<file path="src/rtl/seq_pkg.sv">
// Shared definitions for the program-counter sequencer: FSM state
// encoding and the next-PC select codes reported by sel_proximo_pc.
package seq_pkg;

  typedef enum logic [1:0] {
    ST_IDLE = 2'd0,
    ST_RUN  = 2'd1,
    ST_HALT = 2'd2
  } seq_state_t;

  typedef enum logic [1:0] {
    SEL_SEQ = 2'd0,
    SEL_BR  = 2'd1,
    SEL_JMP = 2'd2,
    SEL_REG = 2'd3
  } seq_sel_t;

endpackage

</file>
<file path="src/rtl/sequenciador_pc_if.sv">
// Control-unit <-> sequencer bundle. The master side is the control unit
// (decode flags, targets, register read data); the slave side is the
// sequencer. With SEQ_IRQ_EN defined the bundle also carries irq/irq_ack/reti.
interface sequenciador_pc_if #(
  parameter int ADDR_WIDTH = 13,
  parameter int DATA_WIDTH = 32
);

  logic                  start;
  logic                  stall;
  logic                  halt;
  logic                  branch;
  logic                  cond_ok;
  logic [ADDR_WIDTH-1:0] branch_target;
  logic                  jump;
  logic [ADDR_WIDTH-1:0] jump_addr;
  logic                  link;
  logic                  jalr;
  logic                  j_reg;
  logic [DATA_WIDTH-1:0] dado1;

  logic [ADDR_WIDTH-1:0] pc;
  logic [ADDR_WIDTH-1:0] link_addr;
  logic                  link_we;
  logic                  running;
  logic                  halted;

`ifdef SEQ_IRQ_EN
  logic                  irq;
  logic                  irq_ack;
  logic                  reti;

  modport master (
    output start, stall, halt, branch, cond_ok, branch_target,
           jump, jump_addr, link, jalr, j_reg, dado1, irq, reti,
    input  pc, link_addr, link_we, running, halted, irq_ack
  );

  modport slave (
    input  start, stall, halt, branch, cond_ok, branch_target,
           jump, jump_addr, link, jalr, j_reg, dado1, irq, reti,
    output pc, link_addr, link_we, running, halted, irq_ack
  );
`else
  modport master (
    output start, stall, halt, branch, cond_ok, branch_target,
           jump, jump_addr, link, jalr, j_reg, dado1,
    input  pc, link_addr, link_we, running, halted
  );

  modport slave (
    input  start, stall, halt, branch, cond_ok, branch_target,
           jump, jump_addr, link, jalr, j_reg, dado1,
    output pc, link_addr, link_we, running, halted
  );
`endif

endinterface

</file>
<file path="src/rtl/sequenciador_pc_sel_proximo_pc.sv">
// Combinational next-PC priority selector. Register jumps (JR/JALR) win
// over immediate jumps, which win over taken branches; otherwise the PC
// advances by one and wraps at the top of the address space.
module sel_proximo_pc
  import seq_pkg::*;
#(
  parameter int ADDR_WIDTH = 13,
  parameter int DATA_WIDTH = 32
) (
  input  logic [ADDR_WIDTH-1:0] pc,
  input  logic                  branch,
  input  logic                  cond_ok,
  input  logic [ADDR_WIDTH-1:0] branch_target,
  input  logic                  jump,
  input  logic [ADDR_WIDTH-1:0] jump_addr,
  input  logic                  jalr,
  input  logic                  j_reg,
  input  logic [DATA_WIDTH-1:0] dado1,
  output logic [ADDR_WIDTH-1:0] pc_inc,
  output logic [ADDR_WIDTH-1:0] next_pc,
  output seq_sel_t              sel
);

  // Register bank words are wider than the address; the high bits of a
  // register jump target are simply dropped.
  logic unused_dado1_hi;
  assign unused_dado1_hi = ^dado1[DATA_WIDTH-1:ADDR_WIDTH];

  // Natural overflow of the fixed-width add gives the wrap to 0.
  assign pc_inc = pc + ADDR_WIDTH'(1);

  // Priority chain picking the fetch address for the next instruction.
  always_comb begin
    sel     = SEL_SEQ;
    next_pc = pc_inc;
    if (jalr || j_reg) begin
      sel     = SEL_REG;
      next_pc = dado1[ADDR_WIDTH-1:0];
    end else if (jump) begin
      sel     = SEL_JMP;
      next_pc = jump_addr;
    end else if (branch && cond_ok) begin
      sel     = SEL_BR;
      next_pc = branch_target;
    end
  end

endmodule

</file>
<file path="src/rtl/sequenciador_pc.sv">
// Program-counter sequencer: owns the PC, runs the IDLE/RUN/HALT flow,
// and produces the JAL/JALR link value with a one-cycle write strobe.
// Optional feature macro: SEQ_IRQ_EN adds a single-level interrupt with
// an exception PC register, irq_ack strobe and reti return path.
module sequenciador_pc
  import seq_pkg::*;
#(
  parameter int                    ADDR_WIDTH = 13,
  parameter int                    DATA_WIDTH = 32,
  parameter logic [ADDR_WIDTH-1:0] RESET_PC   = '0,
  parameter logic [ADDR_WIDTH-1:0] IRQ_VECTOR = ADDR_WIDTH'(1)
) (
  input logic               clock,
  input logic               reset_n,
  sequenciador_pc_if.slave  bus
);

  seq_state_t            state_q;
  seq_state_t            state_d;
  logic                  advance;
  logic                  restart;

  logic [ADDR_WIDTH-1:0] pc_q;
  logic [ADDR_WIDTH-1:0] pc_d;
  logic [ADDR_WIDTH-1:0] pc_inc;
  logic [ADDR_WIDTH-1:0] next_pc;
  seq_sel_t              sel;
  logic [ADDR_WIDTH-1:0] link_addr_q;
  logic                  link_we_q;

  sel_proximo_pc #(
    .ADDR_WIDTH (ADDR_WIDTH),
    .DATA_WIDTH (DATA_WIDTH)
  ) u_sel (
    .pc            (pc_q),
    .branch        (bus.branch),
    .cond_ok       (bus.cond_ok),
    .branch_target (bus.branch_target),
    .jump          (bus.jump),
    .jump_addr     (bus.jump_addr),
    .jalr          (bus.jalr),
    .j_reg         (bus.j_reg),
    .dado1         (bus.dado1),
    .pc_inc        (pc_inc),
    .next_pc       (next_pc),
    .sel           (sel)
  );

  // The select code is informational for the core; the PC path only needs
  // the selected address.
  logic unused_sel;
  assign unused_sel = ^sel;

  // FSM state register.
  always_ff @(posedge clock or negedge reset_n) begin
    if (!reset_n) begin
      state_q <= ST_IDLE;
    end else begin
      state_q <= state_d;
    end
  end

  // Next state plus the two qualifiers the datapath acts on: advance (an
  // instruction retires this cycle) and restart (start from IDLE/HALT).
  // stall beats everything, and a halt retires without redirecting the PC.
  always_comb begin
    state_d = state_q;
    advance = 1'b0;
    restart = 1'b0;
    case (state_q)
      ST_IDLE: begin
        if (bus.start) begin
          state_d = ST_RUN;
          restart = 1'b1;
        end
      end
      ST_RUN: begin
        if (!bus.stall) begin
          if (bus.halt) begin
            state_d = ST_HALT;
          end else begin
            advance = 1'b1;
          end
        end
      end
      ST_HALT: begin
        if (bus.start) begin
          state_d = ST_RUN;
          restart = 1'b1;
        end
      end
      default: begin
        state_d = ST_IDLE;
      end
    endcase
  end

`ifdef SEQ_IRQ_EN
  logic [ADDR_WIDTH-1:0] epc_q;
  logic                  in_irq_q;
  logic                  irq_ack_q;
  logic                  take_irq;

  // Interrupt overlay on the selected address: reti returns to the saved
  // PC ahead of any jump; a new irq is masked while a handler is active.
  always_comb begin
    pc_d     = next_pc;
    take_irq = 1'b0;
    if (bus.reti) begin
      pc_d = epc_q;
    end else if (bus.irq && !in_irq_q) begin
      pc_d     = IRQ_VECTOR;
      take_irq = 1'b1;
    end
  end

  // Handler bookkeeping: epc keeps the address the instruction would
  // otherwise have continued at, and irq_ack pulses for one cycle.
  always_ff @(posedge clock or negedge reset_n) begin
    if (!reset_n) begin
      epc_q     <= '0;
      in_irq_q  <= 1'b0;
      irq_ack_q <= 1'b0;
    end else begin
      irq_ack_q <= 1'b0;
      if (advance) begin
        if (bus.reti) begin
          in_irq_q <= 1'b0;
        end else if (take_irq) begin
          epc_q     <= next_pc;
          in_irq_q  <= 1'b1;
          irq_ack_q <= 1'b1;
        end
      end
    end
  end

  assign bus.irq_ack = irq_ack_q;
`else
  logic [ADDR_WIDTH-1:0] unused_irq_vector;
  assign unused_irq_vector = IRQ_VECTOR;

  // Without interrupts the priority selector's choice is final.
  always_comb begin
    pc_d = next_pc;
  end
`endif

  // PC and link registers: restart reloads RESET_PC, a retiring
  // instruction loads the next address and optionally captures pc+1.
  always_ff @(posedge clock or negedge reset_n) begin
    if (!reset_n) begin
      pc_q        <= RESET_PC;
      link_addr_q <= '0;
      link_we_q   <= 1'b0;
    end else begin
      link_we_q <= 1'b0;
      if (restart) begin
        pc_q <= RESET_PC;
      end else if (advance) begin
        pc_q <= pc_d;
        if (bus.link) begin
          link_addr_q <= pc_inc;
          link_we_q   <= 1'b1;
        end
      end
    end
  end

  assign bus.pc        = pc_q;
  assign bus.link_addr = link_addr_q;
  assign bus.link_we   = link_we_q;
  assign bus.running   = (state_q == ST_RUN);
  assign bus.halted    = (state_q == ST_HALT);

endmodule

</file>
<file path="src/flat_wrapper.sv">
// flat-port wrapper written by rule: the top's interface ports become plain ports
module sequenciador_pc_flat import seq_pkg::*;
#(
  parameter int                    ADDR_WIDTH = 13,
  parameter int                    DATA_WIDTH = 32,
  parameter logic [ADDR_WIDTH-1:0] RESET_PC   = '0,
  parameter logic [ADDR_WIDTH-1:0] IRQ_VECTOR = ADDR_WIDTH'(1)
)
  (clock, reset_n, bus_start, bus_stall, bus_halt, bus_branch, bus_cond_ok, bus_branch_target, bus_jump, bus_jump_addr, bus_link, bus_jalr, bus_j_reg, bus_dado1, bus_pc, bus_link_addr, bus_link_we, bus_running, bus_halted);
  sequenciador_pc_if #(.ADDR_WIDTH(ADDR_WIDTH), .DATA_WIDTH(DATA_WIDTH)) bus_i ();
  input logic clock;
  input logic reset_n;
  input wire logic [$bits(bus_i.start)-1:0] bus_start;
  input wire logic [$bits(bus_i.stall)-1:0] bus_stall;
  input wire logic [$bits(bus_i.halt)-1:0] bus_halt;
  input wire logic [$bits(bus_i.branch)-1:0] bus_branch;
  input wire logic [$bits(bus_i.cond_ok)-1:0] bus_cond_ok;
  input wire logic [$bits(bus_i.branch_target)-1:0] bus_branch_target;
  input wire logic [$bits(bus_i.jump)-1:0] bus_jump;
  input wire logic [$bits(bus_i.jump_addr)-1:0] bus_jump_addr;
  input wire logic [$bits(bus_i.link)-1:0] bus_link;
  input wire logic [$bits(bus_i.jalr)-1:0] bus_jalr;
  input wire logic [$bits(bus_i.j_reg)-1:0] bus_j_reg;
  input wire logic [$bits(bus_i.dado1)-1:0] bus_dado1;
  output wire logic [$bits(bus_i.pc)-1:0] bus_pc;
  output wire logic [$bits(bus_i.link_addr)-1:0] bus_link_addr;
  output wire logic [$bits(bus_i.link_we)-1:0] bus_link_we;
  output wire logic [$bits(bus_i.running)-1:0] bus_running;
  output wire logic [$bits(bus_i.halted)-1:0] bus_halted;
  assign bus_i.start = bus_start;
  assign bus_i.stall = bus_stall;
  assign bus_i.halt = bus_halt;
  assign bus_i.branch = bus_branch;
  assign bus_i.cond_ok = bus_cond_ok;
  assign bus_i.branch_target = bus_branch_target;
  assign bus_i.jump = bus_jump;
  assign bus_i.jump_addr = bus_jump_addr;
  assign bus_i.link = bus_link;
  assign bus_i.jalr = bus_jalr;
  assign bus_i.j_reg = bus_j_reg;
  assign bus_i.dado1 = bus_dado1;
  assign bus_pc = bus_i.pc;
  assign bus_link_addr = bus_i.link_addr;
  assign bus_link_we = bus_i.link_we;
  assign bus_running = bus_i.running;
  assign bus_halted = bus_i.halted;
  sequenciador_pc #(.ADDR_WIDTH(ADDR_WIDTH), .DATA_WIDTH(DATA_WIDTH), .RESET_PC(RESET_PC), .IRQ_VECTOR(IRQ_VECTOR)) u_core (.clock(clock), .reset_n(reset_n), .bus(bus_i));
endmodule
</file>
<file path="config.mk">
export PLATFORM = ihp-sg13g2
export DESIGN_NAME = sequenciador_pc_flat
export DESIGN_NICKNAME = d
export VERILOG_FILES = /design/src/rtl/seq_pkg.sv /design/src/rtl/sequenciador_pc_if.sv /design/src/rtl/sequenciador_pc_sel_proximo_pc.sv /design/src/rtl/sequenciador_pc.sv /design/src/flat_wrapper.sv
export SDC_FILE = /design/constraint.sdc
export NUM_CORES = 1
export LEC_CHECK = 0
export BUFFER_PORTS_ARGS = -buffer_cell sg13g2_buf_2
export CAP_MARGIN = 10
export CELL_PAD_IN_SITES_DETAIL_PLACEMENT = 1
export CELL_PAD_IN_SITES_GLOBAL_PLACEMENT = 2
export CORE_ASPECT_RATIO = 1.25
export CORE_UTILIZATION = 28
export CTS_CLUSTER_SIZE = 6
export DETAILED_ROUTE_END_ITERATION = 6
export GPL_ROUTABILITY_DRIVEN = 0
export PLACE_DENSITY = 0.79
export SYNTH_ARGS = -nofsm -noshare
export SYNTH_HDL_FRONTEND = slang
export SYNTH_SLANG_ARGS = --single-unit
</file>
<file path="constraint.sdc">
create_clock -name clock -period 1.8 [get_ports clock]
set_clock_uncertainty 0.15 [all_clocks]
set_input_delay 0.09 -clock clock [delete_from_list [all_inputs] [get_ports clock]]
set_output_delay 0.09 -clock clock [all_outputs]
set_load 0.02 [all_outputs]
</file>
# == After elaboration in Yosys (flattened, before gate mapping) ==
# Index checks and enable logic that the tools add are counted.
# totals
romBits,0
elab_cells,35
latch_bits,0
ram_bits,0
n_memories,0
register_bits,29
# classes
eq_ne,5
div,0
addsub,1
n_bitwise,1
reduce_logical,7
mul,0
n_mux,17
shifts,0
magnitude_cmp,0
# op_table
cell,count
$mux 13,5
$add 13x1->13 const B,1
$mux 1,8
$mux 2,3
$reduce_and 3->1,2
$ne 2x2->1 const B,2
$pmux 2 s2,1
$eq 2x1->1 const B,1
$eq 2x2->1 const B,1
$logic_not 2->1,1
$ne 2x1->1 const B,1
$reduce_bool 2->1,1
$reduce_or 2->1,1
$logic_and 1x1->1,1
$logic_or 1x1->1,1
$not 1->1,1

# == Logic depth before layout (Yosys ltp) ==
# Gate-level depths: netlist of run 1.
# depth
ltp_word,6
ltp_mapped,7

# == Hierarchy ==
# From an unflattened synthesis of run 1, not the netlist that was laid out.
# unflattened
hier_cells,227
area_unflattened_um2,3465.1
# by_module_without_submodules
mod,instances,area_each_um2,seq_area_each_um2,cells_per_inst
sequenciador_pc,1,2173.6,1420.7,100
sel_proximo_pc,1,1291.5,0.0,127

# == Least setup slack after synthesis of run 1 ==
# OpenSTA, ideal clock, no wires.
# synth_path
path_type,register to register
start,reg u_core.pc_q[0] (netlist: u_core.bus.pc[0])
end,reg u_core.link_addr_q[12] (netlist: u_core.bus.link_addr[12])
setup_time_ns,0.118
synth_period_minus_slack_ns,1.334
slack_ns,0.466
n_path_buf,1
stages_incl_launch_ff,7
arrival_time_ns,1.065
cell_sequence,dfrbpq_1 -> buf_8 -> nand4_1 -> nor4_2 -> and2_1 -> xor2_1 -> mux2_1
# synth_between
elab_chain_len,1
# synth_lines
element,line_no,source
start: declaration,sequenciador_pc.sv:23,logic [ADDR_WIDTH-1:0] pc_q;
start signal: assignment,sequenciador_pc.sv:161,pc_q <= pc_d;
$add 13x1->13,sequenciador_pc_sel_proximo_pc.sv:30,assign pc_inc = pc + ADDR_WIDTH'(1);
end signal: assignment,sequenciador_pc.sv:163,link_addr_q <= pc_inc;
end: declaration,sequenciador_pc.sv:28,logic [ADDR_WIDTH-1:0] link_addr_q;
# Every way passes these cells.
# A chain may end at the register's enable or synchronous reset.

# == Worst setup path in the final report of run 1 ==
# layout_path
start,in bus_stall
end,reg u_core.pc_q[3] (netlist: u_core.bus.pc[3])
# layout_between
elab_chain_len,3
# layout_lines
element,line_no,source
start: declaration,flat_wrapper.sv:14,input wire logic [$bits(bus_i.stall)-1:0] bus_stall;
$mux 1,sequenciador_pc.sv:78,if (!bus.stall) begin
$mux 1,sequenciador_pc.sv:70,case (state_q)
$reduce_bool 2->1 (no line),--,
# Every way passes these cells.

==> results of run 1 <==
[power groups by stage]
stage	combinational, W	clock [W]	sequential [W]
after detailed placement	0.000820	0	0.00137
after CTS	0.000858	0.000355	0.00136
after global placement	0.000810	0	0.00136
final	0.000844	0.000349	0.00135
after floorplan	0.000352	0	0.00147
after global routing	0.000936	0.000386	0.00139
[sequential cells by signal, indices dropped and copies added, names as in the netlist]
register	cells
u_core.state_q	2
u_core.bus.pc	13
u_core.bus.link_we	1
u_core.bus.link_addr	13
[path summary, 6_finish.rpt]
check / slack, ns / endpoint
worst max register to register: 0.14 / u_core.bus.pc[3]$_DFFE_PN0P_
min in group asynchronous: 0.28 / u_core.bus.pc[5]$_DFFE_PN0P_
max in group asynchronous: 0.72 / u_core.bus.link_addr[0]$_DFFE_PN0P_
worst min-delay path: 0.01 / u_core.bus.pc[9]$_DFFE_PN0P_
worst max-delay path: 0.09 / u_core.bus.pc[3]$_DFFE_PN0P_
worst min register to register: 0.13 / u_core.bus.link_addr[2]$_DFFE_PN0P_
[metal layers]
layer | routed length (um) | vias up | part of all wire, % | global-route usage (%)
Metal1 | - | 1099 | - | -
Metal2 | 5496 | 927 | 56 | 17.12
Metal3 | 4216 | 31 | 43 | 9.879
Metal4 | 129 | 2 | 1.3 | 0
Metal5 | 4 | - | 0.041 | 0
[cells in the final DEF (no fill, tap or decap), types with 2 or more instances in the layout]
| cell type | Yosys | final |
|---|---|---|
| buf_2 | 3 | 78 |
| o21ai_1 | 45 | 45 |
| nand2_1 | 29 | 29 |
| dfrbpq_1 | 29 | 29 |
| buf_1 | 11 | 22 |
| inv_1 | 17 | 20 |
| nor2_1 | 16 | 16 |
| a21oi_1 | 14 | 14 |
| dlygate4sd3_1 | 0 | 13 |
| nand3_1 | 11 | 11 |
| nor4_1 | 11 | 11 |
| buf_4 | 0 | 10 |
| xnor2_1 | 8 | 8 |
| and2_1 | 6 | 6 |
| a22oi_1 | 6 | 6 |
| a21o_1 | 5 | 5 |
| xor2_1 | 4 | 4 |
| nor3_1 | 4 | 4 |
| nor2b_1 | 3 | 3 |
| nand2b_1 | 3 | 3 |
| nand3b_1 | 3 | 3 |
| nand4_1 | 3 | 3 |
| mux2_1 | 3 | 3 |
| nand2_2 | 2 | 2 |
| and4_1 | 2 | 2 |
| or4_1 | 2 | 2 |
[layout make-up]
type,instances,share of cell area [%]
Sequential cell,29,31.25
Clock inverter,3,0.3591
Inverter,17,2.035
Multi-Input combinational cell,184,39.43
Timing Repair Buffer,114,24.06
Clock buffer,9,2.873
[repair_timing]
action	4_1_cts	5_1_grt
hold buffers	13	0
setup endpoints to repair	0	0
hold endpoints to repair	12	0
[metrics by stage]
step	hold slack (ns)	total power [W]	utilization [%]	instance area, sq um
floorplan	0.03701	0.001821	-	3436
global placement	0.1214	0.002171	35.18	4188
detailed placement	0.1257	0.002187	35.18	4188
CTS	0.003721	0.002573	38.20	4547
global route	0.006550	0.002708	38.20	4547
finish	0.01365	0.002547	38.20	4547
[tightest hold or removal path: cells and delay by family]
kind / cells / cell delay (ns)
buffers and inverters: 1 / 0.06
AND/OR/NAND/NOR: 2 / 0.13
AO/OA/AOI/OAI: 2 / 0.08
[logic make-up (layout without fill, tap and decap cells)]
kind of cell / count (synthesis) / after routing / synth area share, %
AND/OR/NAND/NOR: 98 / 98 / 25.77
AO/OA/AOI/OAI: 71 / 71 / 19.74
buffers and inverters: 32 / 143 / 6.495
flip-flops: 29 / 29 / 41.34
XOR/XNOR: 12 / 12 / 5.069
multiplexers: 3 / 3 / 1.584
==> flow_summary.ini, run 1 <==
[critical_path]
crit_path_cell_trace = dlygate4sd3_1 > buf_2 > nor2_1 > nand2_2 > and2_1 > buf_1 > a22oi_1 > o21ai_1 > dlygate4sd3_1
cpMaxStageDelayCell = dlygate4sd3_1
cp_slowest_stage_delay_ns = 0.38
critPathKind = input port to flip-flop
cp.depth = 9
crit_arrival_ns = 1.67
cp-end-kind = flip-flop
path_buf_inv = 4
cpMostUsedCell = dlygate4sd3_1
ff2ff_path_depth = 7
worstPathRequired_ns = 1.76
worstReg2RegStart = u_core.state_q[0]$_DFFE_PN0P_
cp_top_family = buffers and inverters
critPathLaunchType = input port
cp_max_fo = 8
startpoint = bus_stall

[detailed_routing]
dr.first_iter.drc_count = 92
wl_per_cell_um = 27.66
final_antenna_net_count = 0
dr.pass1.iters = 4
viasPerCell = 5.784
dr_total_vias = 2059
routed_wl_um = 9847
drc = 0

[timing]
finalHoldViolCount = 0
fin_crit_sh_pct = 94.87
max_freq_ghz = 0.5856
maxSlewViolCount = 0
tns_ns = 0
rsz0062_at_grt = false
drv_fanout = 0
period_minus_slack_ns = 1.708
tightest_slew_ns = 0.3313
maxSlewHeadroom_pct = 86.79
finalSetupViolCount = 0
timing.final.ws_setup_ns = 0.09240

[die]
core_sq_mm = 0.01190
rows = 32
die_w_um = 134.1
n_tap_cell = 0
dieArea_sq_mm = 0.02130
initial_core_util_pct = 28.87
ios = 98
die_h_um = 158.9

[job]
cap_viol_max_count = 0

[place]
hpwlAfterDp_um = 8030
dp_slack_ns = 0.3601
port_buffers = 78
placedCellCount = 331

[logic_synthesis]
synthCells = 245
synth.most_common_cell = o21ai_1
syn_avg_cell_area_sq_um = 14.03
synth-seq-area-share_pct = 41.34
synth.distinct_cells = 29
ys_ff_latch = 29
yosys-top-cells-count = o21ai_1 (45), dfrbpq_1 (29), nand2_1 (29)
synth_top_cell_area_share_pct = 41.34
synth_nets = 314
yosysWarningCount = 1
synthFlopType = dfrbpq_1
syn-cell-area_sq_mm = 0.003436
yosysTopAreaCell = dfrbpq_1
synthTopCellsByArea = dfrbpq_1 (41%), o21ai_1 (12%), nand2_1 (6.1%)

[worst_hold_path]
hold_start = bus_dado1[9]
min_path_type = input port to flip-flop
hold_depth = 5

[global_route]
grt_pass1_vias = 2274
grt_start_max_net_pins = 9
grt.total_usage_pct = 6.569
antenna_found_initial = 0
grt_pass1_wl_um = 15230
grt_overflow = 0

[clock_network]
cts.path.max_buffers = 2
cts_resized = 0
postCtsSetupRepairBufs = 0
cts_max_level = 3
clk_pin_slew_ns = 0.04
cts_tree = built
insertion_delay_ns = 0.23
cts_sinks = 29
cts_root_buf = buf_4
numCtsBuffers = 9

[power_and_ir_drop]
switching_power_w = 0.0007793
clockPowerShare_pct = 13.7
swShare_pct = 30.59
p_int_w = 0.001767
pwr-share-seq_pct = 53.2
combinationalPowerShare_pct = 33.1
ir_drop_v = 0.004966
p_leak_nw = 444.1
power.density_mw_per_mm2 = 560.2

[final_layout]
nets = 424
drive_gt1_share_pct = 25.84
final-instance-count-excl-fill = 356
area_delta_synth_final_pct = 32.31
diodes = 0
multi_input_area_sq_mm = 0.001793
seqCellArea_sq_mm = 0.001421
fill_cells = 916

[outcome]
status = finished clean
Note: power is estimated with default switching activity, not from simulation.
==> inputs of run 2 (changes only) <==
CORE_UTILIZATION = 29   (was 28)
SYNTH_HIERARCHICAL = 1   (was not set)
==> run 2 against run 1 <==
Die area is 2.3% lower. Global-route usage is 0.42 points lower. Non-clock buffer count is 2 lower. Critical path type is now flip-flop to flip-flop. Largest power group unchanged.
==> flow_summary.ini, run 2 <==
[outcome]
status = finished clean

[detailed_routing]
dr.pass1.iters = 4
drc = 0
metal2Wirelength_um = 5005
wl_metal4_um = 62
viasPerCell = 5.536
wl_per_cell_um = 26.83
final_antenna_net_count = 0
dr.first_iter.drc_count = 97
routed_wl_um = 9014
dr_total_vias = 1860
dr_wl_metal3_um = 3946

[timing]
period_minus_slack_ns = 1.624
tightest_slew_ns = 0.3304
finalSetupViolCount = 0
maxSlewHeadroom_pct = 86.82
fin_crit_sh_pct = 90.24
rsz0062_at_grt = false
timing.final.ws_setup_ns = 0.1756
maxSlewViolCount = 0
drv_fanout = 0
tns_ns = 0
max_freq_ghz = 0.6156
finalHoldViolCount = 0

[final_layout]
drive_gt1_share_pct = 27.38
mostFrequentLayoutCells = buf_2 (79), inv_1 (35), dfrbpq_1 (29)
nets = 404
diodes = 0
layout_commonest_cell = buf_2
final_cell_area_sq_mm = 0.004518
area_delta_synth_final_pct = 30.91
final-instance-count-excl-fill = 336

[critical_path]
crit_arrival_ns = 1.56
worstPathRequired_ns = 1.73
cp-end-kind = flip-flop
critPathLaunchType = flip-flop
cp_max_fo = 7
critPathKind = flip-flop to flip-flop

[die]
rows = 31
initial_core_util_pct = 30.37
die_h_um = 157.0
dieArea_sq_mm = 0.02081
die_w_um = 132.6
n_tap_cell = 0
ios = 98
core_sq_mm = 0.01136

[global_route]
grt_overflow = 0
grt_pass1_wl_um = 13840
grt_pass1_vias = 2116
antenna_found_initial = 0
grt.total_usage_pct = 6.153
grt_start_max_net_pins = 9

[logic_synthesis]
syn_avg_cell_area_sq_um = 15.34
synthCells = 225
yosysWarningCount = 5
syn-cell-area_sq_mm = 0.003451
synth_nets = 294

[clock_network]
cts.path.max_buffers = 2
cts_max_level = 3
cts_root_buf = buf_4
cts_tree = built
cts_sinks = 29
clk_pin_slew_ns = 0.04
insertion_delay_ns = 0.22
postCtsSetupRepairBufs = 0
numCtsBuffers = 9

[place]
hpwlAfterDp_um = 7299
placedCellCount = 310
postPlaceCellArea_sq_mm = 0.004142
dp_slack_ns = 0.3635
port_buffers = 78

[power_and_ir_drop]
p_int_w = 0.001759
ir_drop_v = 0.004190
clockPowerShare_pct = 13.9
p_leak_nw = 414.2
power.density_mw_per_mm2 = 552.4
switching_power_w = 0.0007365
pwr-share-seq_pct = 54.0
combinationalPowerShare_pct = 32.1
swShare_pct = 29.51

[job]
cap_viol_max_count = 0

[worst_hold_path]
min_path_type = input port to flip-flop
[run 2: layer usage]
metal / GRT usage (%) / part of all wire (%)
Metal3: 9.351 / 44
Metal5: 0 / 0
Metal2: 16.16 / 56
Metal4: 0 / 0.69
[run 2: final timing paths]
| check | slack (ns) | cells past startpoint | from | end |
|---|---|---|---|---|
| worst max-delay path | 0.18 | 7 | u_core/bus.pc[1]$_DFFE_PN0P_ | u_core/bus.pc[6]$_DFFE_PN0P_ |
| worst min-delay path | 0.01 | 4 | bus_dado1[0] | u_core/bus.pc[0]$_DFFE_PN0P_ |
| worst max register to register | 0.18 | 7 | u_core/bus.pc[1]$_DFFE_PN0P_ | u_core/bus.pc[6]$_DFFE_PN0P_ |
| worst min register to register | 0.17 | 1 | u_core/bus.link_addr[1]$_DFFE_PN0P_ | u_core/bus.link_addr[1]$_DFFE_PN0P_ |
| max in group asynchronous | 0.74 | 4 | reset_n | u_core/bus.link_addr[7]$_DFFE_PN0P_ |
| min in group asynchronous | 0.34 | 2 | reset_n | u_core/bus.pc[8]$_DFFE_PN0P_ |
[run 2: cell type report]
type	count	area, sq um
Clock buffer	9	130.6
Clock inverter	3	16.33
Fill cell	877	6844
Inverter	33	185.1
Multi-Input combinational cell	150	1682
Sequential cell	29	1421
Timing Repair Buffer	112	1083
[run 2: metrics by stage]
step	hold WS [ns]	utilization (%)	total power, W
final	0.01458	39.76	0.002496
after floorplan	0.03701	-	0.001799
after global placement	0.1308	36.46	0.002127
after detailed placement	0.1441	36.46	0.002143
after global routing	0.002050	39.76	0.002658
after CTS	0.006377	39.76	0.002530
[run 2: repair_timing]
action | in CTS | in global routing
hold buffers | 14 | 0
resized for setup | 0 | 0
hold endpoints to repair | 15 | 0
[run 2: power by group through the flow]
stage | registers, W | logic (W) | clock network (W)
finish | 0.00135 | 0.000802 | 0.000347
global route | 0.00138 | 0.000884 | 0.000394
CTS | 0.00135 | 0.000816 | 0.000359
detailed placement | 0.00136 | 0.000781 | 0
global placement | 0.00136 | 0.000771 | 0
floorplan | 0.00144 | 0.000358 | 0
[run 2: worst max-delay path, stage by stage, from the launching register on]
cell           delay (ns)
dfrbpq_1             0.26
nand4_1              0.18
nor4_1               0.19
o21ai_1              0.11
a22oi_1              0.09
nand3_1              0.07
dlygate4sd3_1        0.39
o21ai_1              0.04
==> inputs of run 3 (changes only) <==
CORE_MARGIN = 24   (was not set)
==> run 3 against run 2 <==
Clock power is essentially flat. Critical path type is now input port to flip-flop. Via count up 0.70%. First-iteration DRC count is 28% lower. Cell count decreased by 1.5%. Combinational power up 0.9%. Count of clock-buffer cells in the layout is the same. Sequential share of layout area is 0.40 points higher. Register-to-register slack gained 0.17 ns. Setup slack better by 0.16 ns. Routed wire length up 5.8%. Die area is 19% higher. Critical path depth shrank 1. Highest routed layer unchanged.
==> flow_summary.ini, run 3 (synthesis gave the netlist of run 2 again) <==
[detailed_routing]
dr.first_iter.drc_count = 70
viasPerCell = 5.659
final_antenna_net_count = 0
routed_wl_um = 9534
dr_total_vias = 1873
wl_per_cell_um = 28.80
drc = 0
dr.pass1.iters = 4

[power_and_ir_drop]
switching_power_w = 0.0007415
p_int_w = 0.001757
ir_drop_v = 0.004114
p_leak_nw = 425.6
swShare_pct = 29.67
pwr-share-seq_pct = 53.9
clockPowerShare_pct = 13.8
total_power_w = 0.002499
power.density_mw_per_mm2 = 560.1
combinationalPowerShare_pct = 32.4

[place]
dp_slack_ns = 0.3561
port_buffers = 78
hpwlAfterDp_um = 7858

[global_route]
busiest_layer = Metal2
grt_use_metal3_pct = 8.301
grtUsagemetal2_pct = 13.91
antenna_found_initial = 0
grt_overflow = 0
grt_pass1_vias = 2150
grt.total_usage_pct = 5.382
grt_pass1_wl_um = 14660
gr-usage-metal4_pct = 0
grt_start_max_net_pins = 9

[final_layout]
drive_gt1_share_pct = 28.10
layout_commonest_cell = buf_2
area_delta_synth_final_pct = 29.28
nets = 399
fill_cells = 852
utilization_pct = 39.08
diodes = 0
mostFrequentLayoutCells = buf_2 (79), inv_1 (35), dfrbpq_1 (29)

[clock_network]
cts.path.max_buffers = 2
insertion_delay_ns = 0.22
clk_pin_slew_ns = 0.04
cts_max_level = 3
numCtsBuffers = 9
cts_tree = built
cts_root_buf = buf_4
cts_sinks = 29

[critical_path]
cp-endpoint = u_core/bus.link_addr[4]$_DFFE_PN0P_
startpoint = bus_stall
cp_max_fo = 8
cp-end-kind = flip-flop
worstReg2RegStart = u_core/bus.pc[1]$_DFFE_PN0P_
r2r_end = u_core/bus.pc[7]$_DFFE_PN0P_
critPathKind = input port to flip-flop
r2r_slack_ns = 0.35
ff2ff_path_depth = 6
crit_arrival_ns = 1.41
worstPathRequired_ns = 1.75
critPathLaunchType = input port

[die]
n_tap_cell = 0
die_h_um = 170.0
dieArea_sq_mm = 0.02474
initial_core_util_pct = 30.22
die_w_um = 145.6
rows = 31
core_sq_mm = 0.01142
ios = 98

[timing]
rsz0062_at_grt = false
drv_fanout = 0
finalHoldViolCount = 0
tightest_slew_ns = 0.3786
timing.final.ws_setup_ns = 0.3360
finalSetupViolCount = 0
tns_ns = 0
fin_crit_sh_pct = 81.33
maxSlewHeadroom_pct = 84.90
period_minus_slack_ns = 1.464
hold_slack_ns = 0.01578
maxSlewViolCount = 0
max_freq_ghz = 0.6831

[outcome]
status = finished clean

[job]
cap_viol_max_count = 0

[worst_hold_path]
min_path_type = input port to flip-flop
[run 3: power by group through the flow]
stage | Clock [W] | Sequential, W | Combinational [W]
2_1_floorplan | 0 | 0.00144 | 0.000358
4_1_cts | 0.000358 | 0.00135 | 0.000828
3_3_place_gp | 0 | 0.00136 | 0.000780
6_report | 0.000344 | 0.00135 | 0.000809
3_5_place_dp | 0 | 0.00136 | 0.000797
5_1_grt | 0.000390 | 0.00138 | 0.000891
[run 3: worst min-delay path by stage]
stage	from	end	slack, ns	cells past startpoint
CTS	bus_dado1[1]	u_core/bus.pc[1]$_DFFE_PN0P_	0.007	5
detailed placement	bus_start	u_core/state_q[0]$_DFFE_PN0P_	0.15	3
finish	bus_dado1[1]	u_core/bus.pc[1]$_DFFE_PN0P_	0.02	5
global placement	bus_start	u_core/state_q[0]$_DFFE_PN0P_	0.13	3
floorplan	reset_n	u_core/bus.link_addr[0]$_DFFE_PN0P_	0.04	0
global route	bus_dado1[0]	u_core/bus.pc[0]$_DFFE_PN0P_	0.009	4
[run 3: per-stage QoR]
stage                     instance area (sq um)  instances
after global routing                       4462        331
after CTS                                  4462        331
final                                      4462        331
after detailed placement                   4135        308
after floorplan                            3451        225
after global placement                     4135        308
[run 3: area by class of cell]
type | instances | area (sq um) | area share [%]
multi-input cells | 150 | 1682 | 37.70
inverters | 33 | 185.1 | 4.148
flip-flops and latches | 29 | 1421 | 31.84
repair buffers | 107 | 1027 | 23.02
clock inverters | 3 | 16.33 | 0.3660
clock buffers | 9 | 130.6 | 2.928
[run 3: routing by layer]
| layer | wire length, um | share of wire [%] |
|---|---|---|
| Metal4 | 107 | 1.1 |
| Metal3 | 4135 | 43 |
| Metal5 | 0 | 0 |
| Metal2 | 5292 | 56 |
[run 3: worst max-delay path, cell delays in order]
cell and delay, ns:
dlygate4sd3_1 0.36, buf_2 0.09, nor2_2 0.15, nand3_1 0.37, buf_4 0.21, mux2_1 0.14
[run 3: timing repair]
item	4_1_cts	5_1_grt
setup buffers	0	0
gates resized for setup	0	0
hold buffers	11	0
endpoints found under the hold margin	15	0
